--- src/rtl/instr_encoder_pkg.sv ---
// Shared KGP-RISC encoding definitions: mnemonics, opcodes, field positions.
// Also imported by the core's controller.
package instr_encoder_pkg;

  typedef enum logic [4:0] {
    MN_ADD, MN_SUB, MN_AND, MN_OR, MN_XOR, MN_NOT, MN_SLA, MN_SLL, MN_SRA, MN_SRL,
    MN_ADDI, MN_SUBI, MN_ANDI, MN_ORI, MN_XORI, MN_NOTI, MN_SLAI, MN_SLLI, MN_SRAI, MN_SRLI,
    MN_MOVE, MN_LD, MN_ST, MN_BR, MN_BMI, MN_BPL, MN_BZ
  } mnem_e;

  localparam logic [5:0] OP_R       = 6'b000000;
  localparam logic [5:0] OP_I_BASE  = 6'b010000;
  localparam logic [5:0] OP_MOVE    = 6'b011010;
  localparam logic [5:0] OP_LD      = 6'b100001;
  localparam logic [5:0] OP_ST      = 6'b100010;
  localparam logic [5:0] OP_BR_BASE = 6'b110000;

  localparam int OPC_LSB = 26;
  localparam int RS_LSB  = 21;
  localparam int RT_LSB  = 16;
  localparam int IMM_W   = 16;
  localparam int OFS_W   = 26;

  typedef struct packed {
    logic [4:0]  mnem;
    logic [4:0]  rs;
    logic [4:0]  rt;
    logic [31:0] imm;
    logic        last;
  } sym_instr_t;

  typedef enum logic [1:0] {ST_IDLE, ST_ENC, ST_WRITE, ST_DONE} enc_state_e;

  // True when v, read as signed, survives truncation to w bits.
  function automatic logic fits_signed(input logic [31:0] v, input int w);
    logic [31:0] hi;
    hi = 32'($signed(v) >>> (w - 1));
    return (hi == '0) || (hi == '1);
  endfunction

endpackage

--- src/rtl/instr_encoder_if.sv ---
// Symbolic-instruction stream plus instruction-memory write port.
interface instr_encoder_if #(parameter int ADDR_W = 10);
  logic              in_valid;
  logic              in_ready;
  logic [4:0]        in_mnem;
  logic [4:0]        in_rs;
  logic [4:0]        in_rt;
  logic [31:0]       in_imm;
  logic              in_last;
  logic              imem_we;
  logic [ADDR_W-1:0] imem_addr;
  logic [31:0]       imem_wdata;
  logic              imem_ack;

  modport slave (
    input  in_valid, in_mnem, in_rs, in_rt, in_imm, in_last, imem_ack,
    output in_ready, imem_we, imem_addr, imem_wdata
  );

  modport master (
    output in_valid, in_mnem, in_rs, in_rt, in_imm, in_last, imem_ack,
    input  in_ready, imem_we, imem_addr, imem_wdata
  );
endinterface

--- src/rtl/instr_encoder_pack.sv ---
// instr_pack: combinational mnemonic+fields -> 32-bit word, illegal, range error.
// Range checking exists only when ENC_RANGE_CHECK_EN is defined.
module instr_pack
  import instr_encoder_pkg::*;
(
  input  logic [4:0]  mnem_i,
  input  logic [4:0]  rs_i,
  input  logic [4:0]  rt_i,
  input  logic [31:0] imm_i,
  output logic [31:0] word_o,
  output logic        illegal_o,
  output logic        range_err_o
);
  logic [5:0] opc;

  always_comb begin
    word_o      = '0;
    illegal_o   = 1'b0;
    range_err_o = 1'b0;
    opc         = OP_R;
    if (mnem_i <= 5'd9) begin
      word_o = {OP_R, rs_i, rt_i, 10'b0, {1'b0, mnem_i} + 6'd1};
    end else if (mnem_i <= 5'd22) begin
      if (mnem_i <= 5'd19)       opc = OP_I_BASE + {1'b0, mnem_i - 5'd10};
      else if (mnem_i == 5'd20)  opc = OP_MOVE;
      else if (mnem_i == 5'd21)  opc = OP_LD;
      else                       opc = OP_ST;
      word_o = {opc, rs_i, rt_i, imm_i[IMM_W-1:0]};
`ifdef ENC_RANGE_CHECK_EN
      range_err_o = !fits_signed(imm_i, IMM_W);
`endif
    end else if (mnem_i <= 5'd26) begin
      opc    = OP_BR_BASE + {1'b0, mnem_i - 5'd23};
      word_o = {opc, imm_i[OFS_W-1:0]};
`ifdef ENC_RANGE_CHECK_EN
      range_err_o = !fits_signed(imm_i, OFS_W);
`endif
    end else begin
      illegal_o = 1'b1;
    end
  end
endmodule

--- src/rtl/instr_encoder.sv ---
// KGP-RISC program loader: encodes symbolic instructions, writes them to imem,
// then releases the core. ENC_RANGE_CHECK_EN enables immediate range checking.
module instr_encoder
  import instr_encoder_pkg::*;
#(
  parameter int ADDR_W    = 10,
  parameter int BASE_ADDR = 0
) (
  input  logic            clk,
  input  logic            reset,
  instr_encoder_if.slave  bus,
  input  logic            restart,
  output logic            cpu_run,
  output logic            err_illegal,
  output logic            err_overflow,
  output logic            err_range
);
  localparam logic [ADDR_W-1:0] BASE = ADDR_W'(BASE_ADDR);
  localparam logic [ADDR_W-1:0] TOP  = '1;

  enc_state_e        state_q, state_d;
  sym_instr_t        fld_q, fld_d;
  logic [31:0]       word_q, word_d;
  logic [ADDR_W-1:0] addr_q, addr_d;
  logic              full_q, full_d;
  logic              err_ill_q, err_ill_d;
  logic              err_ovf_q, err_ovf_d;
  logic              err_rng_q, err_rng_d;
  enc_state_e        drop_to;

  logic [31:0] pk_word;
  logic        pk_illegal, pk_rng;

  instr_pack u_pack (
    .mnem_i      (fld_q.mnem),
    .rs_i        (fld_q.rs),
    .rt_i        (fld_q.rt),
    .imm_i       (fld_q.imm),
    .word_o      (pk_word),
    .illegal_o   (pk_illegal),
    .range_err_o (pk_rng)
  );

  always_comb begin
    state_d   = state_q;
    fld_d     = fld_q;
    word_d    = word_q;
    addr_d    = addr_q;
    full_d    = full_q;
    err_ill_d = err_ill_q;
    err_ovf_d = err_ovf_q;
    err_rng_d = err_rng_q;
    drop_to   = fld_q.last ? ST_DONE : ST_IDLE;
    unique case (state_q)
      ST_IDLE: if (bus.in_valid) begin
        fld_d   = '{mnem: bus.in_mnem, rs: bus.in_rs, rt: bus.in_rt,
                    imm: bus.in_imm, last: bus.in_last};
        state_d = ST_ENC;
      end
      ST_ENC: begin
        word_d = pk_word;
        if (pk_illegal) begin
          err_ill_d = 1'b1;
          state_d   = drop_to;
        end else if (pk_rng) begin
          err_rng_d = 1'b1;
          state_d   = drop_to;
        end else if (full_q) begin
          err_ovf_d = 1'b1;
          state_d   = drop_to;
        end else begin
          state_d   = ST_WRITE;
        end
      end
      ST_WRITE: if (bus.imem_ack) begin
        // Saturate at the top word; the full flag then blocks further writes.
        if (addr_q == TOP) full_d = 1'b1;
        else               addr_d = addr_q + 1'b1;
        state_d = drop_to;
      end
      ST_DONE: if (restart) begin
        addr_d  = BASE;
        full_d  = 1'b0;
        state_d = ST_IDLE;
      end
      default: state_d = ST_IDLE;
    endcase
  end

  always_ff @(posedge clk or negedge reset) begin
    if (!reset) begin
      state_q   <= ST_IDLE;
      fld_q     <= '0;
      word_q    <= '0;
      addr_q    <= BASE;
      full_q    <= 1'b0;
      err_ill_q <= 1'b0;
      err_ovf_q <= 1'b0;
      err_rng_q <= 1'b0;
    end else begin
      state_q   <= state_d;
      fld_q     <= fld_d;
      word_q    <= word_d;
      addr_q    <= addr_d;
      full_q    <= full_d;
      err_ill_q <= err_ill_d;
      err_ovf_q <= err_ovf_d;
      err_rng_q <= err_rng_d;
    end
  end

  // Outputs decode straight from the state register so reset drops them at once.
  assign bus.in_ready   = (state_q == ST_IDLE);
  assign bus.imem_we    = (state_q == ST_WRITE);
  assign bus.imem_addr  = addr_q;
  assign bus.imem_wdata = word_q;
  assign cpu_run        = (state_q == ST_DONE);
  assign err_illegal    = err_ill_q;
  assign err_overflow   = err_ovf_q;
`ifdef ENC_RANGE_CHECK_EN
  assign err_range      = err_rng_q;
`else
  assign err_range      = 1'b0;
`endif
endmodule

--- src/flat_wrapper.sv ---
// flat-port wrapper written by rule: the top's interface ports become plain ports
module instr_encoder_flat import instr_encoder_pkg::*;
#(
  parameter int ADDR_W    = 10,
  parameter int BASE_ADDR = 0
)
  (clk, reset, restart, cpu_run, err_illegal, err_overflow, err_range, bus_in_valid, bus_in_mnem, bus_in_rs, bus_in_rt, bus_in_imm, bus_in_last, bus_imem_ack, bus_in_ready, bus_imem_we, bus_imem_addr, bus_imem_wdata);
  instr_encoder_if #(.ADDR_W(ADDR_W)) bus_i ();
  input  logic clk;
  input  logic reset;
  input  logic restart;
  output logic cpu_run;
  output logic err_illegal;
  output logic err_overflow;
  output logic err_range;
  input wire logic [$bits(bus_i.in_valid)-1:0] bus_in_valid;
  input wire logic [$bits(bus_i.in_mnem)-1:0] bus_in_mnem;
  input wire logic [$bits(bus_i.in_rs)-1:0] bus_in_rs;
  input wire logic [$bits(bus_i.in_rt)-1:0] bus_in_rt;
  input wire logic [$bits(bus_i.in_imm)-1:0] bus_in_imm;
  input wire logic [$bits(bus_i.in_last)-1:0] bus_in_last;
  input wire logic [$bits(bus_i.imem_ack)-1:0] bus_imem_ack;
  output wire logic [$bits(bus_i.in_ready)-1:0] bus_in_ready;
  output wire logic [$bits(bus_i.imem_we)-1:0] bus_imem_we;
  output wire logic [$bits(bus_i.imem_addr)-1:0] bus_imem_addr;
  output wire logic [$bits(bus_i.imem_wdata)-1:0] bus_imem_wdata;
  assign bus_i.in_valid = bus_in_valid;
  assign bus_i.in_mnem = bus_in_mnem;
  assign bus_i.in_rs = bus_in_rs;
  assign bus_i.in_rt = bus_in_rt;
  assign bus_i.in_imm = bus_in_imm;
  assign bus_i.in_last = bus_in_last;
  assign bus_i.imem_ack = bus_imem_ack;
  assign bus_in_ready = bus_i.in_ready;
  assign bus_imem_we = bus_i.imem_we;
  assign bus_imem_addr = bus_i.imem_addr;
  assign bus_imem_wdata = bus_i.imem_wdata;
  instr_encoder #(.ADDR_W(ADDR_W), .BASE_ADDR(BASE_ADDR)) u_core (.clk(clk), .reset(reset), .bus(bus_i), .restart(restart), .cpu_run(cpu_run), .err_illegal(err_illegal), .err_overflow(err_overflow), .err_range(err_range));
endmodule
--- config.mk ---
export PLATFORM = ihp-sg13g2
export DESIGN_NAME = instr_encoder_flat
export DESIGN_NICKNAME = d
export VERILOG_FILES = /design/src/rtl/instr_encoder_pkg.sv /design/src/rtl/instr_encoder_if.sv /design/src/rtl/instr_encoder_pack.sv /design/src/rtl/instr_encoder.sv /design/src/flat_wrapper.sv
export SDC_FILE = /design/constraint.sdc
export NUM_CORES = 1
export LEC_CHECK = 0
export BUFFER_PORTS_ARGS = -buffer_cell sg13g2_buf_4
export CORE_ASPECT_RATIO = 1.1
export CORE_MARGIN = 17
export CORE_UTILIZATION = 49
export DETAILED_ROUTE_END_ITERATION = 16
export PLACE_DENSITY = 0.8
export RECOVER_POWER = 100
export SLEW_MARGIN = 5
export SYNTH_ARGS = -nofsm -noshare
export SYNTH_HDL_FRONTEND = slang
export SYNTH_SLANG_ARGS = --single-unit
--- constraint.sdc ---
create_clock -name clk -period 1.36 [get_ports clk]
set_clock_uncertainty 0.2 [all_clocks]
set_input_delay 0.272 -clock clk [delete_from_list [all_inputs] [get_ports clk]]
set_output_delay 0.272 -clock clk [all_outputs]
set_load 0.005 [all_outputs]
==> results of run 1 <==
[Yosys cell counts (all sizes together), types with 2 or more instances]
cell	n	area, um^2
nand2b	10	90.7
a21oi	26	247
or2	2	18.1
nor4	2	21.8
inv	21	114
and2	5	45.4
nor2	12	87.1
o21ai	21	191
nand3	23	209
nand2	30	221
buf	21	185
dfrbpq	89	4360
nand4	4	43.5
and4	3	43.5
mux2	44	800
a221oi	6	87.1
nor2b	5	45.4
a22oi	18	195
a21o	20	254
nor3	7	70.8
[logic make-up (layout without fill, tap and decap cells)]
kind of cell / after synthesis / count (layout) / synth area share (%)
simple gates: 106 / 106 / 12.7
compound gates: 91 / 91 / 13.2
flops: 89 / 89 / 59.0
mux: 44 / 44 / 10.8
buf+inv: 42 / 267 / 4.05
other cells: 1 / 1 / 0.0982
xor+xnor: 1 / 1 / 0.196
[per-layer routing]
layer	part of all wire (%)	vias to the layer above
Metal1	-	1853
Metal2	59	1638
Metal3	37	138
Metal4	4.2	0
Metal5	0	-
[worst max-delay path, cell delays in order (launching register included)]
cell and delay, ps:
dfrbpq_2 210, mux2_2 180, nand4_1 210, nor3_2 200, buf_2 130, nor2_1 30, a21oi_1 60
[power groups by stage]
| stage | clock network, uW | registers [uW] | logic (uW) |
|---|---|---|---|
| floorplan | 0 | 5460 | 1810 |
| global placement | 0 | 5570 | 3000 |
| detailed placement | 0 | 5610 | 3110 |
| CTS | 1590 | 5570 | 3310 |
| global route | 1680 | 5650 | 3740 |
| finish | 1560 | 5560 | 3400 |
[stage by stage]
| step | setup WS (ps) | cell area, um^2 | util (%) |
|---|---|---|---|
| finish | 10.7 | 10500 | 72.0 |
| global route | -55.2 | 10500 | 72.0 |
| CTS | 4.94 | 10400 | 71.3 |
| detailed placement | -52.0 | 9140 | 62.9 |
| global placement | 31.2 | 9140 | 62.9 |
| floorplan | 71.3 | 7390 | - |
[flip-flops by register name, summed over array words and instances, names as in the netlist]
signal	cells
u_core.err_overflow	1
u_core.state_q	2
u_core.bus.imem_wdata	32
u_core.fld_q	42
u_core.full_q	1
u_core.err_illegal	1
u_core.bus.imem_addr	10
[area by class of cell]
type | count | area (um^2)
clock buffers | 17 | 392
clock inverters | 7 | 38.1
fillers | 624 | 4080
inverters | 21 | 120
multi-input cells | 242 | 2760
flip-flops and latches | 89 | 4370
tie cells | 1 | 7.26
repair buffers | 222 | 2790
[worst paths after layout]
path | from | end | slack, ps
worst min register to register | u_core.bus.imem_wdata[27] | u_core.bus.imem_wdata[27] | 80
min in group asynchronous | reset | u_core.fld_q[13] | 430
worst max register to register | u_core.state_q[0] | u_core.bus.imem_addr[5] | 10
worst min-delay path | restart | u_core.bus.imem_addr[3] | 20
max in group asynchronous | reset | u_core.bus.imem_wdata[4] | 70
worst max-delay path | u_core.state_q[0] | u_core.bus.imem_addr[5] | 10
[repair_timing]
action                                  in CTS  in global routing
endpoints found under the setup margin       2                 28
resized for setup                            9                 18
setup buffers                                3                  7
hold buffers                                45                  0
pin swaps                                    1                  8
hold endpoints to repair                    48                  0
gates cloned                                 0                  0
==> results.ini, run 1 <==
[power_and_ir_drop]
share_seq_of_total_power_pct=52.9
p_sw_share_pct=25.1
powerDensity_nw_per_um2=1000
power_uw=10500
comb_power_share_pct=32.3
p_leak_uw=0.346
p_int_uw=7870
clkPwrFrac_pct=14.8
peakVddDrop_uv=20000
power.switching_uw=2640

[logic_synthesis]
synth_cells=374
syn_avg_cell_area_um2=19.8
ys_seq_elements=89
yosys_most_used_dff=dfrbpq_1
syn_area_um2=7390
synth_cell_type_count=32
synthesis.nets=427
ys_warn_count=1
seq_area_frac_synth_pct=59.0

[clocking]
cts_buffers=17
cts_tree=done
clock_latency_ps=340
h-tree-depth=4
cts_root_buf=buf_4
cts.sinks=89
cts_buffer_depth=2
clk_pin_slew_ps=30

[detailed_routing]
drt-vias-per-instance=6.06
routed_wl_mm=16.0
wl_metal2_mm=9.39
first_pass_iters=4
wl_per_cell_um=26.7
vias=3629
drc=0
wl_metal4_um=676
postRouteAntennaNets=0
route.metal3.wl_mm=5.95
drt_iter0_drc=364

[sta]
rsz0062_at_grt=yes
setup-tns-final_ps=0
maxSlewHeadroom_pct=88.9
drv_slew=0
setup_violations=0
max_freq_mhz=741
whs_ps=19.2
min_period_ps=1350
finalHoldViolations=0
post-route-period-util_pct=99.2
fanout_violations=1
tightestPinTransition_ps=279

[floorplan]
io_pins=101
taps=0
core_um2=14500
initial_core_util_pct=50.8
die_w_um=151
rows=33
dieHeight_um=163
dieArea_um2=24600

[global_route]
grt_max_degree=17
metal4_usage_pct=0.0733
antenna_found_initial=0
overflow=0
busiest_layer=Metal2
grt_pass1_wl_mm=25.3
grt_pass1_vias=3780
grt_util_metal3_pct=12.3
grtUsageTotal_pct=9.04
use_metal2_pct=25.1

[layout]
layout.cells.non_filler=599
syn_to_final_growth_pct=41.7
diodes=0
fin_nets=647
mostFrequentLayoutCells=dfrbpq_1 (85), buf_4 (68), buf_1 (66)
drive_above_1_share_pct=20.0
layout.cells.most_common=dfrbpq_1

[critical_path]
rr_worst_depth=6
cp_data_required_time_ps=1370
worstSetupEndpointType=register
critical_path.max_fanout=5
critPathArrivalTime_ps=1360
worstSetupPathType=register to register
critPathLaunchType=register

[placement]
dpl.cell_count=520
hpwlAfterDp_mm=11.7
port_buffers=93
gp_congestion=0.523

[min_path]
worst_hold_path.num_cells=4
worstHoldPathType=input pin to register

[run_status]
outcome=finished, violations left
violations=max-fanout violations

[flow_run]
maxCapViolCount=0

No activity file was read; power rests on OpenSTA's default activity.
==> run 2: changes to the inputs <==
- PLACE_DENSITY: 0.8 -> 0.78
==> run 2 against run 1 <==
  * The flow still finishes with violations (max-fanout violations)
  * Maximum frequency up 0.64%
  * First-iteration DRC count down 24%
  * Global-route usage shrank 0.13 points
  * Largest power group unchanged
  * Utilization decreased by 0.79 points
  * Register-to-register slack improved by 20 ps
  * Clock power hardly changed
  * Clock-buffer cell count unchanged
  * Critical path type is now input pin to register
  * Flip-flop and latch count unchanged
  * Total power is 0.90% lower
  * Combinational power fell by 3%
  * Routed wire length fell by 0.57%
  * Worst hold slack gained 2.1 ps
==> results.ini, run 2 (synthesized netlist as in run 1, its figures left out) <==
[layout]
layout.cells.non_filler=591
regMostFlops=u_core.fld_q
largest_reg_flops=42
drive_above_1_share_pct=18.4
diodes=0
layout.cells.most_common=dfrbpq_1
fin_nets=639
mostFrequentLayoutCells=dfrbpq_1 (84), buf_1 (62), buf_4 (59)
syn_to_final_growth_pct=40.1

[sta]
setup_ws_ps=19.2
setup_violations=0
min_period_ps=1340
post-route-period-util_pct=98.6
maxSlewHeadroom_pct=88.7
fanout_violations=1
max_freq_mhz=746
tightestPinTransition_ps=283
drv_slew=0
setup-tns-final_ps=0
rsz0062_at_grt=yes
finalHoldViolations=0

[detailed_routing]
wl_metal2_mm=9.24
vias=3580
route.metal3.wl_mm=5.99
postRouteAntennaNets=0
first_pass_iters=6
routed_wl_mm=15.9
drc=0
drt-vias-per-instance=6.06
wl_per_cell_um=27.0
wl_metal4_um=698
drt_iter0_drc=275

[clocking]
cts_buffer_depth=2
cts_buffers=17
cts_root_buf=buf_4
clk_pin_slew_ps=40
clock_latency_ps=330
cts_tree=done
h-tree-depth=4
cts.sinks=89

[critical_path]
cp_slowest_cell=dlygate4sd3_1
reg2reg_to=u_core.bus.imem_wdata[20]
slowest_delay_ps=370
rr_worst_depth=7
worstSetupEndpointType=register
endpoint=u_core.fld_q[33]
critPathArrivalTime_ps=1350
critical_path.max_fanout=8
cp_cell_sequence=dlygate4sd3_1 -> buf_4 -> nand2_1 -> buf_4 -> buf_1 -> mux2_1
critical_path.startpoint=bus_in_valid
crit_top_cell=buf_4
timing.rr.start=u_core.fld_q[45]
r2r_slack_ps=30
critPathLaunchType=input pin
worstSetupPathType=input pin to register
cp_data_required_time_ps=1370

[power_and_ir_drop]
powerDensity_nw_per_um2=1010
power_uw=10400
peakVddDrop_uv=25100
p_leak_uw=0.355

[flow_run]
maxCapViolCount=0

[run_status]
violations=max-fanout violations
outcome=finished, violations left

[floorplan]
taps=0
rows=33
dieArea_um2=24600
io_pins=101
dieHeight_um=163
die_w_um=151
initial_core_util_pct=50.8
core_um2=14500

[min_path]
worstHoldPathType=input pin to register
worst_hold_path.num_cells=3

[global_route]
overflow=0
grt_max_degree=17
grt_pass1_wl_mm=24.5
grt_pass1_vias=3667
antenna_found_initial=0
grtUsageTotal_pct=8.90

[placement]
gp_congestion=0.536
dp_worst_setup_slack_ps=-12.8
hpwlAfterDp_mm=11.3
dpl.cell_count=511
port_buffers=93

## run 2: cell types whose count changed in the layout (fill, tap and decap cells not counted), moves of 2 or more
cell | before | now
dlygate4sd2_1 | 26 | 33
a21oi_2 | 4 | 2
dlygate4sd1_1 | 0 | 2
buf_4 | 68 | 59
dlygate4sd3_1 | 45 | 43
a21oi_1 | 22 | 24
buf_8 | 20 | 18
buf_1 | 66 | 62
## run 2: layout make-up
| type | count | area, um^2 |
|---|---|---|
| Sequential cell | 89 | 4370 |
| Inverter | 21 | 120 |
| Timing Repair Buffer | 214 | 2680 |
| Fill cell | 603 | 4190 |
| Clock buffer | 17 | 392 |
| Clock inverter | 7 | 38.1 |
| Multi-Input combinational cell | 242 | 2750 |
| Tie cell | 1 | 7.26 |
## run 2: metal layers
metal   track usage (%)  share of wire, %
Metal2             24.6                58
Metal4            0.238               4.4
Metal5                0                 0
Metal3             12.1                38
## run 2: metrics by stage
step / hold WS, ps / area (um^2) / util, %
global route: 2.86 / 10400 / 71.2
CTS: 9.46 / 10300 / 70.5
global placement: 76.2 / 9100 / 62.5
finish: 21.3 / 10400 / 71.2
detailed placement: 77.8 / 9100 / 62.5
floorplan: 70.1 / 7390 / -
## run 2: critical path, delay by kind of cell
family        cells  cell delay (ps)
buf+inv           4              810
mux               1              220
simple gates      1               50
## run 2: worst min-delay path by stage
stage | slack [ps] | endpoint | start
2_1_floorplan | 70 | u_core.bus.imem_wdata[27] | u_core.bus.imem_wdata[27]
3_3_place_gp | 80 | u_core.bus.imem_wdata[26] | u_core.bus.imem_wdata[26]
3_5_place_dp | 80 | u_core.err_overflow | u_core.err_overflow
4_1_cts | 9 | u_core.full_q | restart
5_1_grt | 3 | u_core.full_q | restart
6_report | 20 | u_core.full_q | restart
## run 2: where the power goes
group / switching (uW) / internal (uW)
combinational: 1500 / 1790
clock: 649 / 902
sequential: 455 / 5120
## run 2: timing repair
item | 4_1_cts | 5_1_grt
hold endpoints to repair | 43 | 0
setup buffers | 1 | 13
pin swaps | 1 | 8
hold buffers | 43 | 0
endpoints found under the setup margin | 5 | 31
gates cloned | 0 | 0
resized for setup | 6 | 19
==> run 3: changes to the inputs <==
--- a/config.mk
+++ b/config.mk
@@ -11,4 +11,5 @@
 export CORE_UTILIZATION = 49
 export DETAILED_ROUTE_END_ITERATION = 16
+export MAX_ROUTING_LAYER = Metal4
 export PLACE_DENSITY = 0.78
 export RECOVER_POWER = 100
==> constraint.sdc (replaced) <==
create_clock -name clk -period 1.36 [get_ports clk]
set_clock_uncertainty 0.2 [all_clocks]
set_input_delay 0.272 -clock clk [delete_from_list [all_inputs] [get_ports clk]]
set_output_delay 0.272 -clock clk [all_outputs]
set_load 0.1 [all_outputs]
==> run 3 against run 2 <==
  * The flow still finishes with violations (max-fanout violations)
  * Clock-buffer cell count grew 8
  * Sequential power increased by 0.7%
  * Worst hold slack improved by 1.9 ps
  * Sequential share of layout area increased by 0.22 points
  * First-iteration DRC count is 3.6% lower
  * Die area unchanged
  * Final cell count increased by 1.0%
  * Flip-flop and latch count did not move
  * Clock power increased by 6%
  * Critical path depth fell by 3
==> results.ini, run 3 (synthesized netlist as in run 1, its figures left out) <==
[run_status]
outcome=finished, violations left
violations=max-fanout violations

[sta]
rsz0062_at_grt=yes
fanout_violations=1
post-route-period-util_pct=99.1
drv_slew=0
setup-tns-final_ps=0
setup_ws_ps=12.5
setup_violations=0
finalHoldViolations=0
whs_ps=23.2
min_period_ps=1350
tightestPinTransition_ps=237
max_freq_mhz=742
maxSlewHeadroom_pct=90.5

[clocking]
cts.sinks=89
h-tree-depth=4
clk_pin_slew_ps=40
cts_buffers=17
cts_buffer_depth=2
cts_tree=done
clock_latency_ps=330
cts_root_buf=buf_4

[detailed_routing]
wl_per_cell_um=26.9
drt_iter0_drc=265
drc=0
vias=3586
first_pass_iters=4
routed_wl_mm=16.1
postRouteAntennaNets=0
drt-vias-per-instance=6.01

[min_path]
min_from=bus_in_valid
worstHoldPathType=input pin to register

[critical_path]
critical_path.startpoint=u_core.state_q[1]
reg2reg_to=u_core.bus.imem_wdata[17]
critical_path.max_fanout=4
r2r_slack_ps=50
cp_data_required_time_ps=890
endpoint=bus_imem_we
worstSetupEndpointType=output pin
critPathArrivalTime_ps=880
critPathLaunchType=register
rr_worst_depth=6
worstSetupPathType=register to output pin
timing.rr.start=u_core.fld_q[43]

[layout]
layout.cells.most_common=dfrbpq_1
multiInputGateArea_um2=2740
drive_above_1_share_pct=24.8
largest_reg_flops=42
syn_to_final_growth_pct=39.8
fin_nets=637
seq_area_um2=4380
mostFrequentLayoutCells=dfrbpq_1 (77), buf_1 (67), buf_4 (50)
diodes=0
fin_area_um2=10300
fillerInstances=655
regMostFlops=u_core.fld_q

[flow_run]
maxCapViolCount=0

[global_route]
grtUsageTotal_pct=12.5
grt_pass1_vias=3687
antenna_found_initial=0
grt_pass1_wl_mm=25.2
grt_max_degree=17
overflow=0

[floorplan]
io_pins=101
taps=0
dieHeight_um=163
initial_core_util_pct=50.8
die_w_um=151
rows=33
core_um2=14500
dieArea_um2=24600

[placement]
place_area_um2=9220
port_buffers=93
hpwlAfterDp_mm=11.6
gp_congestion=0.682
dp_worst_setup_slack_ps=19.2

[power_and_ir_drop]
peakVddDrop_uv=11600
powerDensity_nw_per_um2=1190
p_leak_uw=0.350
power_uw=12300

==> run 3: metal layers <==
metal	global-route usage [%]	wire length, um
Metal5	-	0
Metal4	0	567
Metal3	12.6	6210
Metal2	24.9	9290
==> run 3: timing repair <==
item,CTS,global route
cloned,0,0
endpoints found under the hold margin,47,0
setup buffers,1,7
pin swaps,0,3
gates resized for setup,11,15
hold buffers,44,0
setup endpoints to repair,3,30
==> run 3: final cells by class <==
cell class              count  share of cell area [%]
clock buffers              25                    4.35
clock inverters             7                   0.369
inverters                  21                    1.16
multi-input cells         242                    26.5
flip-flops and latches     89                    42.4
tie cells                   1                  0.0702
repair buffers            212                    25.1
==> run 3: worst max-delay path, cell delays in order, from the launching register on <==
cell and delay, ps:
dfrbpq_2 220, buf_8 90, nor2b_2 110, buf_8 120
==> run 3: worst min path at each step <==
stage                                end  slack, ps  cells after the start
3_5_place_dp         u_core.err_overflow         80                      1
4_1_cts                u_core.state_q[0]          8                      4
5_1_grt                u_core.state_q[0]          2                      4
2_1_floorplan              u_core.full_q         70                      2
6_report               u_core.state_q[0]         20                      4
3_3_place_gp   u_core.bus.imem_wdata[26]         80                      2
==> run 3: power by group <==
group	total [uW]	switching, uW	internal, uW
sequential	5610	479	5130
clock	1640	677	968
combinational	5010	3200	1810
total	12300	4360	7900
==> run 3: metrics by stage <==
stage	std cells	utilization, %
after floorplan	374	-
after global placement	512	63.3
after detailed placement	513	63.3
after CTS	590	72.3
after global routing	597	71.0
final	597	71.0
